==> src/rtl/package_settings.sv <==
// ---------------------------------------------------------------------------
// package_settings
// Project-wide data-path widths shared by the ADC front end and the filters.
// ---------------------------------------------------------------------------
package package_settings;

  // Width of one ADC sample (unsigned).
  localparam int SIZE_ADC_DATA = 14;

endpackage : package_settings

==> src/rtl/v1_parameters.sv <==
// ---------------------------------------------------------------------------
// v1_parameters
// Constants of the variant-1 trapezoidal signal chain. The filter and the
// pulse emulator read the same decay shift, so the emulated exponential tail
// always matches the filter's pole-zero constant.
// ---------------------------------------------------------------------------
package v1_parameters;

  // Pole-zero / tail time constant: tau ~= 2^V1_DECAY_SHIFT clocks.
  localparam int V1_DECAY_SHIFT = 4;

  // Pulse emulator defaults.
  localparam int V1_BASELINE    = 512;   // idle ADC level
  localparam int V1_RISE_SHIFT  = 2;     // leading edge lasts 2^shift samples
  localparam int V1_MAX_LEN     = 1024;  // longest allowed tail, in samples
  localparam int V1_HOLDOFF_LEN = 16;    // baseline gap after each pulse

  // Pulse emulator sequencer states.
  typedef enum logic [1:0] {
    ST_IDLE,
    ST_RISE,
    ST_DECAY,
    ST_HOLDOFF
  } emu_state_t;

endpackage : v1_parameters

==> src/rtl/v1_pulse_emulator.sv <==
// ---------------------------------------------------------------------------
// v1_pulse_emulator
// Deterministic detector-pulse source standing in for the ADC in front of
// v1_filter. A start request produces BASELINE + pulse, where the pulse has a
// linear leading edge of 2^RISE_SHIFT samples, an exact peak, and a
// shift-subtract exponential tail, followed by a fixed baseline hold-off.
//
// Ports
//   clk          in   sample clock
//   reset        in   asynchronous, active-low reset
//   start        in   pulse request (accepted only while ready is high)
//   amplitude    in   pulse height above baseline, unsigned
//   ready        out  high only while idle
//   adc_data     out  registered sample, BASELINE + pulse, saturating
//   pulse_active out  high while adc_data carries a rise or tail sample
//   pulse_strobe out  one-cycle marker aligned with the peak sample
//   overrun      out  sticky: start seen while busy; cleared by reset only
// ---------------------------------------------------------------------------
module v1_pulse_emulator
  import v1_parameters::*;
#(
  parameter int SIZE_ADC_DATA = package_settings::SIZE_ADC_DATA,
  parameter int BASELINE      = V1_BASELINE,
  parameter int RISE_SHIFT    = V1_RISE_SHIFT,
  parameter int DECAY_SHIFT   = V1_DECAY_SHIFT,
  parameter int MAX_LEN       = V1_MAX_LEN,
  parameter int HOLDOFF_LEN   = V1_HOLDOFF_LEN
) (
  input  logic                     clk,
  input  logic                     reset,
  input  logic                     start,
  input  logic [SIZE_ADC_DATA-1:0] amplitude,
  output logic                     ready,
  output logic [SIZE_ADC_DATA-1:0] adc_data,
  output logic                     pulse_active,
  output logic                     pulse_strobe,
  output logic                     overrun
);

  localparam int RISE_LEN = 1 << RISE_SHIFT;
  localparam int CNT_TOP  = (MAX_LEN > HOLDOFF_LEN)
                            ? ((MAX_LEN > RISE_LEN) ? MAX_LEN : RISE_LEN)
                            : ((HOLDOFF_LEN > RISE_LEN) ? HOLDOFF_LEN : RISE_LEN);
  localparam int CNT_W    = $clog2(CNT_TOP + 1);

  localparam logic [SIZE_ADC_DATA-1:0] ADC_MAX = '1;
  localparam logic [SIZE_ADC_DATA-1:0] BASE_V  = SIZE_ADC_DATA'(BASELINE);
  // Largest amplitude that still fits above the baseline without clipping.
  localparam logic [SIZE_ADC_DATA-1:0] AMP_MAX =
    SIZE_ADC_DATA'((1 << SIZE_ADC_DATA) - 1 - BASELINE);

  localparam logic [CNT_W-1:0] RISE_LAST  = CNT_W'(RISE_LEN - 1);
  localparam logic [CNT_W-1:0] DECAY_LAST = CNT_W'(MAX_LEN - 1);
  localparam logic [CNT_W-1:0] HOLD_LAST  = CNT_W'(HOLDOFF_LEN - 1);

  emu_state_t               r_state, w_state_nxt;
  logic [SIZE_ADC_DATA-1:0] r_amp, r_step, r_pulse;
  logic [CNT_W-1:0]         r_cnt;
  logic                     r_stage_active, r_stage_peak;
  logic [SIZE_ADC_DATA-1:0] r_adc_data;
  logic                     r_pulse_active, r_pulse_strobe, r_overrun;

  logic [SIZE_ADC_DATA-1:0] w_amp_clamped;
  logic [SIZE_ADC_DATA-1:0] w_shifted, w_dec, w_decayed;
  logic                     w_decay_end;
  logic [SIZE_ADC_DATA:0]   w_sum;
  logic [SIZE_ADC_DATA-1:0] w_adc_nxt;
  logic [SIZE_ADC_DATA-1:0] w_pulse_nxt;
  logic [CNT_W-1:0]         w_cnt_nxt;
  logic                     w_stage_active, w_stage_peak;

  // -------------------------------------------------------------------------
  // Data-path helpers
  // -------------------------------------------------------------------------
  assign w_amp_clamped = (amplitude > AMP_MAX) ? AMP_MAX : amplitude;

  // Tail step: pulse/2^DECAY_SHIFT, but never less than 1 so small pulses
  // still reach zero instead of stalling on the truncated shift.
  assign w_shifted   = r_pulse >> DECAY_SHIFT;
  assign w_dec       = (w_shifted == '0) ? SIZE_ADC_DATA'(1) : w_shifted;
  assign w_decayed   = (r_pulse > w_dec) ? (r_pulse - w_dec) : '0;
  assign w_decay_end = (w_decayed == '0) || (r_cnt == DECAY_LAST);

  assign w_sum     = {1'b0, BASE_V} + {1'b0, r_pulse};
  assign w_adc_nxt = w_sum[SIZE_ADC_DATA] ? ADC_MAX : w_sum[SIZE_ADC_DATA-1:0];

  // -------------------------------------------------------------------------
  // FSM: state register
  // -------------------------------------------------------------------------
  // NOTE: clocked state uses non-blocking (<=) so every register samples the
  // pre-edge values; combinational blocks use blocking (=).
  always_ff @(posedge clk or negedge reset) begin
    if (!reset) r_state <= ST_IDLE;
    else        r_state <= w_state_nxt;
  end

  // -------------------------------------------------------------------------
  // FSM: next-state logic
  // -------------------------------------------------------------------------
  // NOTE: the default assignment at the top of each always_comb means every
  // path drives every signal, so no latch can be inferred.
  always_comb begin
    w_state_nxt = r_state;
    unique case (r_state)
      ST_IDLE:    if (start)                w_state_nxt = ST_RISE;
      ST_RISE:    if (r_cnt == RISE_LAST)   w_state_nxt = ST_DECAY;
      ST_DECAY:   if (w_decay_end)          w_state_nxt = ST_HOLDOFF;
      ST_HOLDOFF: if (r_cnt == HOLD_LAST)   w_state_nxt = ST_IDLE;
      default:                              w_state_nxt = ST_IDLE;
    endcase
  end

  // -------------------------------------------------------------------------
  // FSM: output / data-path next values
  // -------------------------------------------------------------------------
  assign ready = (r_state == ST_IDLE);

  always_comb begin
    w_pulse_nxt    = '0;
    w_cnt_nxt      = '0;
    w_stage_active = 1'b0;
    w_stage_peak   = 1'b0;
    unique case (r_state)
      ST_IDLE: ;
      ST_RISE: begin
        w_stage_active = 1'b1;
        if (r_cnt == RISE_LAST) begin
          // Final rise sample lands exactly on amp, hiding step truncation.
          w_pulse_nxt  = r_amp;
          w_stage_peak = 1'b1;
        end else begin
          w_pulse_nxt = r_pulse + r_step;
          w_cnt_nxt   = r_cnt + 1'b1;
        end
      end
      ST_DECAY: begin
        w_stage_active = 1'b1;
        if (!w_decay_end) begin
          w_pulse_nxt = w_decayed;
          w_cnt_nxt   = r_cnt + 1'b1;
        end
      end
      ST_HOLDOFF: begin
        if (r_cnt != HOLD_LAST) w_cnt_nxt = r_cnt + 1'b1;
      end
      default: ;
    endcase
  end

  // -------------------------------------------------------------------------
  // Data-path and output registers. The pulse stage and the output stage are
  // one clock apart; the activity/peak flags travel with the pulse value so
  // they stay aligned with adc_data.
  // -------------------------------------------------------------------------
  always_ff @(posedge clk or negedge reset) begin
    if (!reset) begin
      r_amp          <= '0;
      r_step         <= '0;
      r_pulse        <= '0;
      r_cnt          <= '0;
      r_stage_active <= 1'b0;
      r_stage_peak   <= 1'b0;
      r_adc_data     <= BASE_V;
      r_pulse_active <= 1'b0;
      r_pulse_strobe <= 1'b0;
      r_overrun      <= 1'b0;
    end else begin
      if (ready && start) begin
        r_amp  <= w_amp_clamped;
        r_step <= w_amp_clamped >> RISE_SHIFT;
      end
      r_pulse        <= w_pulse_nxt;
      r_cnt          <= w_cnt_nxt;
      r_stage_active <= w_stage_active;
      r_stage_peak   <= w_stage_peak;
      r_adc_data     <= w_adc_nxt;
      r_pulse_active <= r_stage_active;
      r_pulse_strobe <= r_stage_peak;
      if (start && !ready) r_overrun <= 1'b1;
    end
  end

  assign adc_data     = r_adc_data;
  assign pulse_active = r_pulse_active;
  assign pulse_strobe = r_pulse_strobe;
  assign overrun      = r_overrun;

endmodule : v1_pulse_emulator

==> config.mk <==
export PLATFORM = ihp-sg13g2
export DESIGN_NAME = v1_pulse_emulator
export DESIGN_NICKNAME = d
export VERILOG_FILES = /design/src/rtl/package_settings.sv /design/src/rtl/v1_parameters.sv /design/src/rtl/v1_pulse_emulator.sv
export SDC_FILE = /design/constraint.sdc
export NUM_CORES = 1
export LEC_CHECK = 0
export ABC_CLOCK_PERIOD_IN_PS = 2200
export BUFFER_PORTS_ARGS = -buffer_cell sg13g2_buf_2
export CAP_MARGIN = 20
export CELL_PAD_IN_SITES_DETAIL_PLACEMENT = 2
export CELL_PAD_IN_SITES_GLOBAL_PLACEMENT = 2
export CORE_MARGIN = 24
export CORE_UTILIZATION = 40
export DETAILED_ROUTE_END_ITERATION = 8
export HOLD_SLACK_MARGIN = 0.12
export PLACE_DENSITY = 0.81
export SYNTH_ARGS = -nofsm -noshare
export SYNTH_HDL_FRONTEND = slang
export SYNTH_SLANG_ARGS = --single-unit
==> constraint.sdc <==
create_clock -name clk -period 2.2 [get_ports clk]
set_clock_uncertainty 0.2 [all_clocks]
set_input_delay 0.11 -clock clk [delete_from_list [all_inputs] [get_ports clk]]
set_output_delay 0.11 -clock clk [all_outputs]
set_load 0.05 [all_outputs]
==> results of run 1 <==
[power by group through the flow]
| stage | Clock [W] | Combinational [W] | Sequential (W) |
|---|---|---|---|
| 3_5_place_dp | 0 | 0.00257 | 0.00240 |
| 6_report | 0.000883 | 0.00283 | 0.00240 |
| 4_1_cts | 0.000890 | 0.00277 | 0.00239 |
| 2_1_floorplan | 0 | 0.00193 | 0.00242 |
| 3_3_place_gp | 0 | 0.00246 | 0.00239 |
| 5_1_grt | 0.000950 | 0.00312 | 0.00245 |
[sequential cells by signal, summed over array words and instances (netlist names)]
name / cells
r_stage_peak: 1
adc_data: 14
overrun: 1
pulse_active: 1
r_cnt: 11
r_state: 2
pulse_strobe: 1
r_pulse: 14
r_amp: 14
r_stage_active: 1
[per-layer routing]
metal,vias to the layer above,part of all wire (%),wire length (um)
Metal1,1698,-,-
Metal2,1627,57,9530
Metal3,84,39,6530
Metal4,8,3.1,512
Metal5,-,0.27,45
[per-stage QoR]
step / setup WS (ns) / cell area [sq um] / util (%) / hold slack, ns
after floorplan: 0.453 / 6650 / - / -0.0164
after global placement: 0.194 / 6880 / 42.9 / -0.0152
after detailed placement: 0.0314 / 6880 / 42.9 / -0.0134
after CTS: 0.0286 / 7880 / 49.1 / 0.127
after global routing: 0.0000788 / 7900 / 49.2 / 0.137
final: 0.147 / 7900 / 49.2 / 0.125
[kinds of logic after synthesis]
family	count (synthesis)	share of synthesized area, %
flops	60	44.2
compound gates	99	15.2
xor+xnor	47	10.3
buf+inv	69	8.54
mux	6	1.64
simple gates	149	20.2
[area by class of cell]
type | instances | area, sq um | share of cell area [%]
clock buffers | 17 | 392 | 4.96
clock inverters | 4 | 21.8 | 0.276
inverters | 34 | 189 | 2.39
multi-input cells | 301 | 3160 | 40.0
flip-flops and latches | 60 | 2940 | 37.2
repair buffers | 112 | 1200 | 15.2
[worst max-delay path, delay by kind of cell (launching register included)]
kind,cells,cell delay [ns]
buffers and inverters,1,0.18
AND/OR/NAND/NOR,5,0.75
AO/OA/AOI/OAI,3,0.44
multiplexers,1,0.15
flip-flops,1,0.22
[timing repair]
item / 4_1_cts / 5_1_grt
setup buffers: 0 / 1
resized for setup: 0 / 2
setup endpoints to repair: 0 / 18
hold endpoints to repair: 32 / 0
hold buffers: 36 / 0
[cells in the mapped netlist]
| master | n |
|---|---|
| a21o_1 | 5 |
| a221oi_1 | 9 |
| nor4_2 | 3 |
| a22oi_1 | 24 |
| buf_4 | 6 |
| xnor2_1 | 35 |
| nor2b_1 | 11 |
| nor3_2 | 3 |
| nor2_2 | 1 |
| nor3_1 | 5 |
| a21o_2 | 1 |
| nand2_1 | 34 |
| mux2_1 | 6 |
| or2_1 | 5 |
| or3_1 | 2 |
| nand2b_1 | 11 |
| a21oi_1 | 24 |
| buf_1 | 16 |
| o21ai_1 | 36 |
| or4_1 | 1 |
| inv_2 | 2 |
| and4_1 | 3 |
| buf_2 | 9 |
| nor2_1 | 36 |
| nor4_1 | 4 |
| xor2_1 | 12 |
| and3_1 | 3 |
| nand3_1 | 14 |
| nand4_1 | 4 |
| and2_1 | 9 |
| buf_8 | 4 |
| dfrbpq_1 | 60 |
| inv_1 | 32 |
[worst paths after layout]
| kind | from | end | slack [ns] | cells after the start |
|---|---|---|---|---|
| setup / recovery | r_pulse[8] | r_pulse[0] | 0.15 | 10 |
| min in group asynchronous | reset | r_cnt[1] | 0.18 | 2 |
| setup reg to reg | r_pulse[8] | r_pulse[0] | 0.15 | 10 |
| hold reg to reg | r_amp[0] | r_pulse[0] | 0.13 | 1 |
| hold / removal | r_amp[0] | r_pulse[0] | 0.13 | 1 |
| max in group asynchronous | reset | r_pulse[9] | 1.10 | 4 |
==> impl_metrics.yaml, run 1 <==
power:
  pwr-share-comb_pct: 46.3
  power_w: 0.00612
  power.internal_w: 0.00382
  p_per_area_nw_per_um2: 774
  p_sw_share_pct: 37.5
  power_leakage_nw: 547
  seqPwrFrac_pct: 39.3
  irDropWorstVdd_mv: 10.6
  switching_power_w: 0.00229
  clkPwrFrac_pct: 14.4
timing:
  finalHoldViolCount: 0
  max_slew_margin_pct: 86.9
  slew_viol_final: 0
  drv_fanout: 1
  worst_pin_slew_ns: 0.327
  max_freq_mhz: 487
  finalSetupViolations: 0
  grt_setup_unrepaired: "false"
  timing.setup.tns_ns: 0
  post-route-min-period_ns: 2.05
  period_share_pct: 93.3
setup_path:
  critPathCaptureType: "flop"
  arrival_ns: 2.07
  crit_required_ns: 2.22
  critical_path_class: "reg2reg"
  cp_slowest_cell: "nor4_1"
  cp_cell_sequence: "nor4_1 -> nand3_1 -> a221oi_1 -> nor4_2 -> nand2b_1 -> nand3_1 -> buf_1 -> o21ai_1 -> mux2_1 -> a21o_1"
  cp_common_cell: "nand3_1"
  crit_fanout: 6
  startpoint_type: "flop"
  slowest_delay_ns: 0.24
logic_synthesis:
  yosys_warnings: 1
  synth_top_area_cell: "dfrbpq_1"
  ys_seq_area_share_pct: 44.2
  synth_cells: 430
  synth-seq-cells: 60
  syn-cell-area_sq_um: 6650
  synth_top_area_share_pct: 44.2
  synth_fp_nets: 447
  synth_area_leaders: "dfrbpq_1 44%, xnor2_1 7.6%, o21ai_1 4.9%, nor2_1 3.9%, a22oi_1 3.9%"
  synth.avg_cell_area_sq_um: 15.5
  ys_types: 33
clock_tree:
  clock_latency_ns: 0.34
  numCtsBuffers: 17
  cts_root_buffer: "buf_4"
  clock_sinks: 60
  clk_pin_slew_ns: 0.03
  clock_path_buffers: 2
  cts_tree: "built"
  h-tree-depth: 4
grt:
  grt_overflow: 0
  grt_max_degree: 17
  metal3_usage_pct: 10.4
  grt_pass1_wl_um: 26100
  use_metal2_pct: 20.4
  antenna_found_initial: 0
  grt_pass1_vias: 3665
  busiest_layer: "Metal2"
  metal4_usage_pct: 0.304
  grt.total_usage_pct: 7.49
status:
  status: "finished, violations left"
  violations: "max-fanout violations"
job:
  maxCapViolations: 0
finish:
  num_antenna_cells: 0
  fill_cells: 1024
  syn_to_final_growth_pct: 18.8
  final_common_cell: "dfrbpq_1"
  nets: 543
  finalNonFillerCells: 528
  drive_gt1_share_pct: 12.1
  final_cell_mix: "60 x dfrbpq_1, 41 x buf_1"
floorplanning:
  taps: 0
  die_area_sq_um: 31300
  dieWidth_um: 177
  io_pins: 35
  die_h_um: 177
  initial_core_util_pct: 41.5
  core-area_sq_um: 16000
  num_rows: 33
placed_design:
  gp_congestion: 0.491
  hpwl_um: 11600
  numPlacedInstances: 470
  portBuffers: 34
detailed_routing:
  remaining_drc_errors: 0
  drtAntennaViolNets: 0
  wl_per_cell_um: 31.5
  drtIter0Drc: 200
  vias: 3417
  routed_wl_um: 16600
  vias_per_cell: 6.47
  drtPass1Iterations: 4
min_path:
  min_path_type: "reg2reg"
(Power assumes the default switching activity.)
==> run 2: changes to the inputs <==
--- a/config.mk
+++ b/config.mk
@@ -5,13 +5,14 @@
 export SDC_FILE = /design/constraint.sdc
 export NUM_CORES = 1
 export LEC_CHECK = 0
+export ABC_AREA = 1
 export ABC_CLOCK_PERIOD_IN_PS = 2200
 export BUFFER_PORTS_ARGS = -buffer_cell sg13g2_buf_2
 export CAP_MARGIN = 20
 export CELL_PAD_IN_SITES_DETAIL_PLACEMENT = 2
 export CELL_PAD_IN_SITES_GLOBAL_PLACEMENT = 2
 export CORE_MARGIN = 24
-export CORE_UTILIZATION = 40
+export CORE_UTILIZATION = 38
 export DETAILED_ROUTE_END_ITERATION = 8
 export HOLD_SLACK_MARGIN = 0.12
 export PLACE_DENSITY = 0.81
==> impl_metrics.yaml, run 2 <==
detailed_routing:
  vias: 3500
  routed_wl_um: 17400
  vias_per_cell: 5.80
  drtAntennaViolNets: 0
  drtPass1Iterations: 4
  remaining_drc_errors: 0
  drtIter0Drc: 168
  wl_per_cell_um: 28.9
placed_design:
  placed_cell_area_sq_um: 6660
  numPlacedInstances: 506
  gp_congestion: 0.487
  hpwl_um: 11400
  portBuffers: 34
  dp_slack_ns: 0.109
power:
  switching_power_w: 0.00211
  irDropWorstVdd_mv: 6.45
  pwr-share-comb_pct: 44.8
  power.internal_w: 0.00358
  p_per_area_nw_per_um2: 698
  clkPwrFrac_pct: 15.8
  p_sw_share_pct: 37.1
  power_leakage_nw: 523
  seqPwrFrac_pct: 39.3
grt:
  grt_max_degree: 17
  grt.total_usage_pct: 7.60
  grt_pass1_vias: 3691
  antenna_found_initial: 0
  grt_pass1_wl_um: 26200
  grt_overflow: 0
finish:
  nets: 618
  final_common_cell: "nand2_1"
  num_antenna_cells: 0
  fill_cells: 1069
  final_core_util_pct: 51.2
  drive_gt1_share_pct: 15.3
  finalNonFillerCells: 603
  syn_to_final_growth_pct: 30.6
  fin_area_sq_um: 8150
  final_cell_mix: "90 x nand2_1, 62 x inv_1, 54 x dlygate4sd3_1"
  multiInputGateArea_sq_um: 2870
  seqCellArea_sq_um: 2950
min_path:
  holdPathEnd: "r_cnt[1]"
  hp-start: "r_cnt[1]"
  hold_depth: 2
  min_path_type: "reg2reg"
floorplanning:
  die_area_sq_um: 31000
  taps: 0
  io_pins: 35
  num_rows: 33
  core-area_sq_um: 15900
  initial_core_util_pct: 39.2
  dieWidth_um: 176
  die_h_um: 176
logic_synthesis:
  synth_most_common_cell: "nand2_1"
  yosys_warnings: 1
  syn-cell-area_sq_um: 6240
  ys_types: 29
  yosys_most_used_dff: "dfrbpq_1"
  synth_fp_nets: 472
  synth_commonest_cells: "92 x nand2_1, 62 x inv_1, 60 x dfrbpq_1, 53 x nor2_1, 30 x a21oi_1"
  synth_area_leaders: "dfrbpq_1 47%, nand2_1 11%, nor2_1 6.2%, inv_1 5.4%, a21oi_1 4.4%"
  synth_cells: 455
  synth.avg_cell_area_sq_um: 13.7
  synth_top_area_share_pct: 47.1
  synth-seq-cells: 60
  synth_top_area_cell: "dfrbpq_1"
  ys_seq_area_share_pct: 47.1
setup_path:
  crit_fanout: 4
  cp_cell_sequence: "nor2_1 -> o21ai_1 -> nand2_1 -> nand2_1 -> nand2_2 -> nand3_1 -> nand3_1 -> buf_1 -> nand2_2 -> nand2_1 -> nand2_1 -> nand2_1 -> nand2_1 -> nand3_1 -> nand2_2 -> nand3_1 -> nand2_1 -> nor2b_1 -> nor2b_1 -> nand2_1"
  worst_r2r_endpoint: "r_pulse[12]"
  timing.rr.start: "r_amp[3]"
  crit_required_ns: 2.21
  cp_slowest_cell: "dfrbpq_2"
  cp_common_cell: "nand2_1"
  slowest_delay_ns: 0.22
  r2r_slack_ns: 0.08
  startpoint_type: "flop"
  r2r_cells: 20
  critPathCaptureType: "flop"
  critical_path_class: "reg2reg"
  arrival_ns: 2.13
timing:
  finalSetupViolations: 0
  drv_fanout: 1
  finalHoldViolCount: 0
  max_slew_margin_pct: 88.1
  post-route-min-period_ns: 2.12
  worst_pin_slew_ns: 0.297
  max_freq_mhz: 471
  fin_ws_ns: 0.0790
  slew_viol_final: 0
  timing.hold.ws_ns: 0.129
  period_share_pct: 96.4
job:
  maxCapViolations: 0
clock_tree:
  clock_latency_ns: 0.34
  numCtsBuffers: 17
  clk_pin_slew_ns: 0.04
  clock_sinks: 60
  h-tree-depth: 4
  cts_root_buffer: "buf_4"
  cts_tree: "built"
  clock_path_buffers: 2
status:
  status: "finished, violations left"
  violations: "max-fanout violations"
run 2: cell count changes in the layout (fill, tap and decap cells not counted), sizes merged, moves of 10 or more:
| cell | previous run | this run |
|---|---|---|
| dlygate4sd3 | 36 | 54 |
| o21ai | 36 | 22 |
| nor3 | 8 | 18 |
| nand2 | 34 | 107 |
| nor2 | 37 | 54 |
| inv | 38 | 71 |
| xnor2 | 35 | 13 |
| a22oi | 24 | 8 |
run 2: cell families after synthesis:
kind of cell / count (synthesis) / share of synthesized area [%]
buffers and inverters: 73 / 7.12
flip-flops: 60 / 47.1
AO/OA/AOI/OAI: 64 / 9.77
AND/OR/NAND/NOR: 241 / 32.0
XOR/XNOR: 17 / 3.95
run 2: per-layer routing:
metal,track usage (%),wire [um],part of all wire (%)
Metal3,11.6,7290,42
Metal5,0,0,0
Metal4,0,189,1.1
Metal2,19.7,9930,57
run 2: worst max path at each step:
stage                startpoint     endpoint  slack [ns]  cells after the start
floorplan           r_pulse[11]   r_state[0]        0.49                     17
global placement     r_pulse[8]     r_cnt[1]        0.12                     17
detailed placement   r_pulse[8]     r_cnt[6]        0.11                     17
CTS                  r_state[0]     r_amp[2]        0.06                      7
global route           r_amp[3]  r_pulse[12]       -0.09                     20
finish                 r_amp[3]  r_pulse[12]        0.08                     20
run 2: layout make-up:
| cell class | instances | share of cell area [%] |
|---|---|---|
| multi-input combinational | 322 | 35.3 |
| inverter | 67 | 4.85 |
| clock inverter | 4 | 0.267 |
| timing repair buffer | 133 | 18.6 |
| sequential | 60 | 36.2 |
| clock buffer | 17 | 4.81 |
run 2: worst max-delay path: cells and delay by family, from the launching register on:
| kind | cells | cell delay [ns] |
|---|---|---|
| buffers and inverters | 1 | 0.09 |
| DFF | 1 | 0.22 |
| and+or+nand+nor | 18 | 1.34 |
| AOI/OAI and AO/OA | 1 | 0.14 |
run 2: power by group through the flow:
stage | registers (W) | clock network [W] | logic (W)
finish | 0.00224 | 0.000901 | 0.00255
CTS | 0.00222 | 0.000907 | 0.00233
global route | 0.00227 | 0.000974 | 0.00281
floorplan | 0.00230 | 0 | 0.00139
detailed placement | 0.00223 | 0 | 0.00207
global placement | 0.00222 | 0 | 0.00200
run 2: timing repair:
action,CTS,global route
resized for setup,0,17
setup endpoints to repair,0,29
setup buffers,0,22
endpoints found under the hold margin,47,0
hold buffers,54,0
run 2: through the flow:
| step | power [W] | setup TNS (ns) |
|---|---|---|
| 6_report | 0.00569 | 0 |
| 5_1_grt | 0.00605 | -0.306 |
| 4_1_cts | 0.00546 | 0 |
| 3_5_place_dp | 0.00431 | 0 |
| 3_3_place_gp | 0.00422 | 0 |
| 2_1_floorplan | 0.00369 | 0 |
==> run 3: changes to the inputs <==
--- a/config.mk
+++ b/config.mk
@@ -5,15 +5,14 @@
 export SDC_FILE = /design/constraint.sdc
 export NUM_CORES = 1
 export LEC_CHECK = 0
-export ABC_AREA = 1
-export ABC_CLOCK_PERIOD_IN_PS = 2200
-export BUFFER_PORTS_ARGS = -buffer_cell sg13g2_buf_2
+export ABC_CLOCK_PERIOD_IN_PS = 2300
 export CAP_MARGIN = 20
 export CELL_PAD_IN_SITES_DETAIL_PLACEMENT = 2
 export CELL_PAD_IN_SITES_GLOBAL_PLACEMENT = 2
 export CORE_MARGIN = 24
-export CORE_UTILIZATION = 38
+export CORE_UTILIZATION = 42
 export DETAILED_ROUTE_END_ITERATION = 8
+export DONT_BUFFER_PORTS = 1
 export HOLD_SLACK_MARGIN = 0.12
 export PLACE_DENSITY = 0.81
 export SYNTH_ARGS = -nofsm -noshare
==> constraint.sdc (replaced) <==
create_clock -name clk -period 2.3 [get_ports clk]
set_clock_uncertainty 0.2 [all_clocks]
set_input_delay 0.115 -clock clk [delete_from_list [all_inputs] [get_ports clk]]
set_output_delay 0.115 -clock clk [all_outputs]
set_load 0.05 [all_outputs]
==> impl_metrics.yaml, run 3 (synthesis gave the netlist of run 1 again) <==
status:
  status: "finished, violations left"
  violations: "max-fanout violations"
setup_path:
  crit_fanout: 8
  arrival_ns: 2.19
  worstPathBufferInverterCount: 2
  crit_family: "simple AND/OR/NAND/NOR gates"
  startpoint_type: "flop"
  critPathCaptureType: "flop"
  r2r_slack_ns: 0.13
  slowest_delay_ns: 0.26
  cp_slowest_cell: "nor4_2"
  cp_cell_sequence: "nand2b_1 -> o21ai_1 -> a221oi_1 -> nor4_2 -> nand2b_1 -> nand3_1 -> buf_2 -> buf_2 -> a221oi_1 -> or2_1"
  crit_required_ns: 2.32
  critical_path_class: "reg2reg"
clock_tree:
  h-tree-depth: 4
  numCtsBuffers: 17
  cts_tree: "built"
  cts_root_buffer: "buf_4"
  clock_path_buffers: 2
  clk_pin_slew_ns: 0.03
  clock_latency_ns: 0.34
  clock_sinks: 60
timing:
  worst_pin_slew_ns: 0.314
  max_freq_mhz: 462
  finalSetupViolations: 0
  post-route-min-period_ns: 2.17
  timing.setup.tns_ns: 0
  slew_viol_final: 0
  drv_fanout: 1
  period_share_pct: 94.1
  timing.hold.ws_ns: 0.129
  max_slew_margin_pct: 87.5
  finalHoldViolCount: 0
detailed_routing:
  vias: 3301
  drtPass1Iterations: 4
  metal4_length_um: 521
  wl_metal2_um: 8960
  routed_wl_um: 16500
  wl_per_cell_um: 32.9
  vias_per_cell: 6.59
  dr_wl_metal3_um: 7020
  drtIter0Drc: 179
  drtAntennaViolNets: 0
  remaining_drc_errors: 0
finish:
  drive_gt1_share_pct: 6.59
  final_cell_mix: "60 x dfrbpq_1, 41 x dlygate4sd3_1, 40 x buf_1"
  multiInputGateArea_sq_um: 3160
  nets: 516
  fill_cells: 967
  finalNonFillerCells: 501
  num_antenna_cells: 0
  syn_to_final_growth_pct: 15.7
  final_common_cell: "dfrbpq_1"
  seqCellArea_sq_um: 2940
  final_core_util_pct: 50.6
min_path:
  min_path_type: "reg2reg"
floorplanning:
  num_rows: 32
  taps: 0
  dieWidth_um: 174
  die_area_sq_um: 30200
  io_pins: 35
  initial_core_util_pct: 43.7
  die_h_um: 174
  core-area_sq_um: 15200
power:
  p_per_area_nw_per_um2: 749
  irDropWorstVdd_mv: 8.51
  power_leakage_nw: 510
placed_design:
  gp_congestion: 0.488
  hpwl_um: 10600
  portBuffers: 0
  numPlacedInstances: 424
job:
  maxCapViolations: 0
grt:
  grt_max_degree: 61
  grt.total_usage_pct: 7.22
  antenna_found_initial: 0
  grt_overflow: 0
  grt_pass1_wl_um: 25000
  grt_pass1_vias: 3526
[run 3: final timing paths]
check | to | cells past startpoint | from
min in group asynchronous | adc_data[13] | 2 | reset
max in group asynchronous | r_amp[2] | 4 | reset
hold reg to reg | r_pulse[0] | 1 | r_amp[0]
hold / removal | r_pulse[0] | 1 | r_amp[0]
setup / recovery | r_pulse[13] | 10 | r_pulse[6]
setup reg to reg | r_pulse[13] | 10 | r_pulse[6]
[run 3: routing by layer]
metal   GRT usage (%)  up-vias  share of wire [%]
Metal5              0        -                  0
Metal4          0.160        0                3.2
Metal3           10.8       68                 43
Metal2           18.8     1588                 54
Metal1              -     1645                  -
[run 3: final cells by class]
| cell class | count | area share [%] |
|---|---|---|
| repair buffers | 85 | 12.9 |
| flip-flops and latches | 60 | 38.2 |
| inverters | 34 | 2.45 |
| clock inverters | 4 | 0.283 |
| clock buffers | 17 | 5.09 |
| multi-input cells | 301 | 41.0 |
[run 3: what timing repair did]
action	CTS	global route
setup buffers	0	4
endpoints found under the hold margin	79	0
hold buffers	41	0
setup endpoints to repair	0	6
resized for setup	0	3
[run 3: metrics by stage]
step                      setup slack, ns  total power (W)  cell area, sq um
final                               0.135          0.00576              7690
after detailed placement            0.175          0.00462              6490
after floorplan                     0.553          0.00416              6650
after CTS                           0.149          0.00570              7570
after global placement              0.274          0.00453              6490
after global routing              -0.0511          0.00614              7690
[run 3: report_power, final]
part,total [W],internal (W),switching (W)
registers,0.00250,0.00202,0.000483
clock network,0.000861,0.000529,0.000331
logic,0.00240,0.00106,0.00134
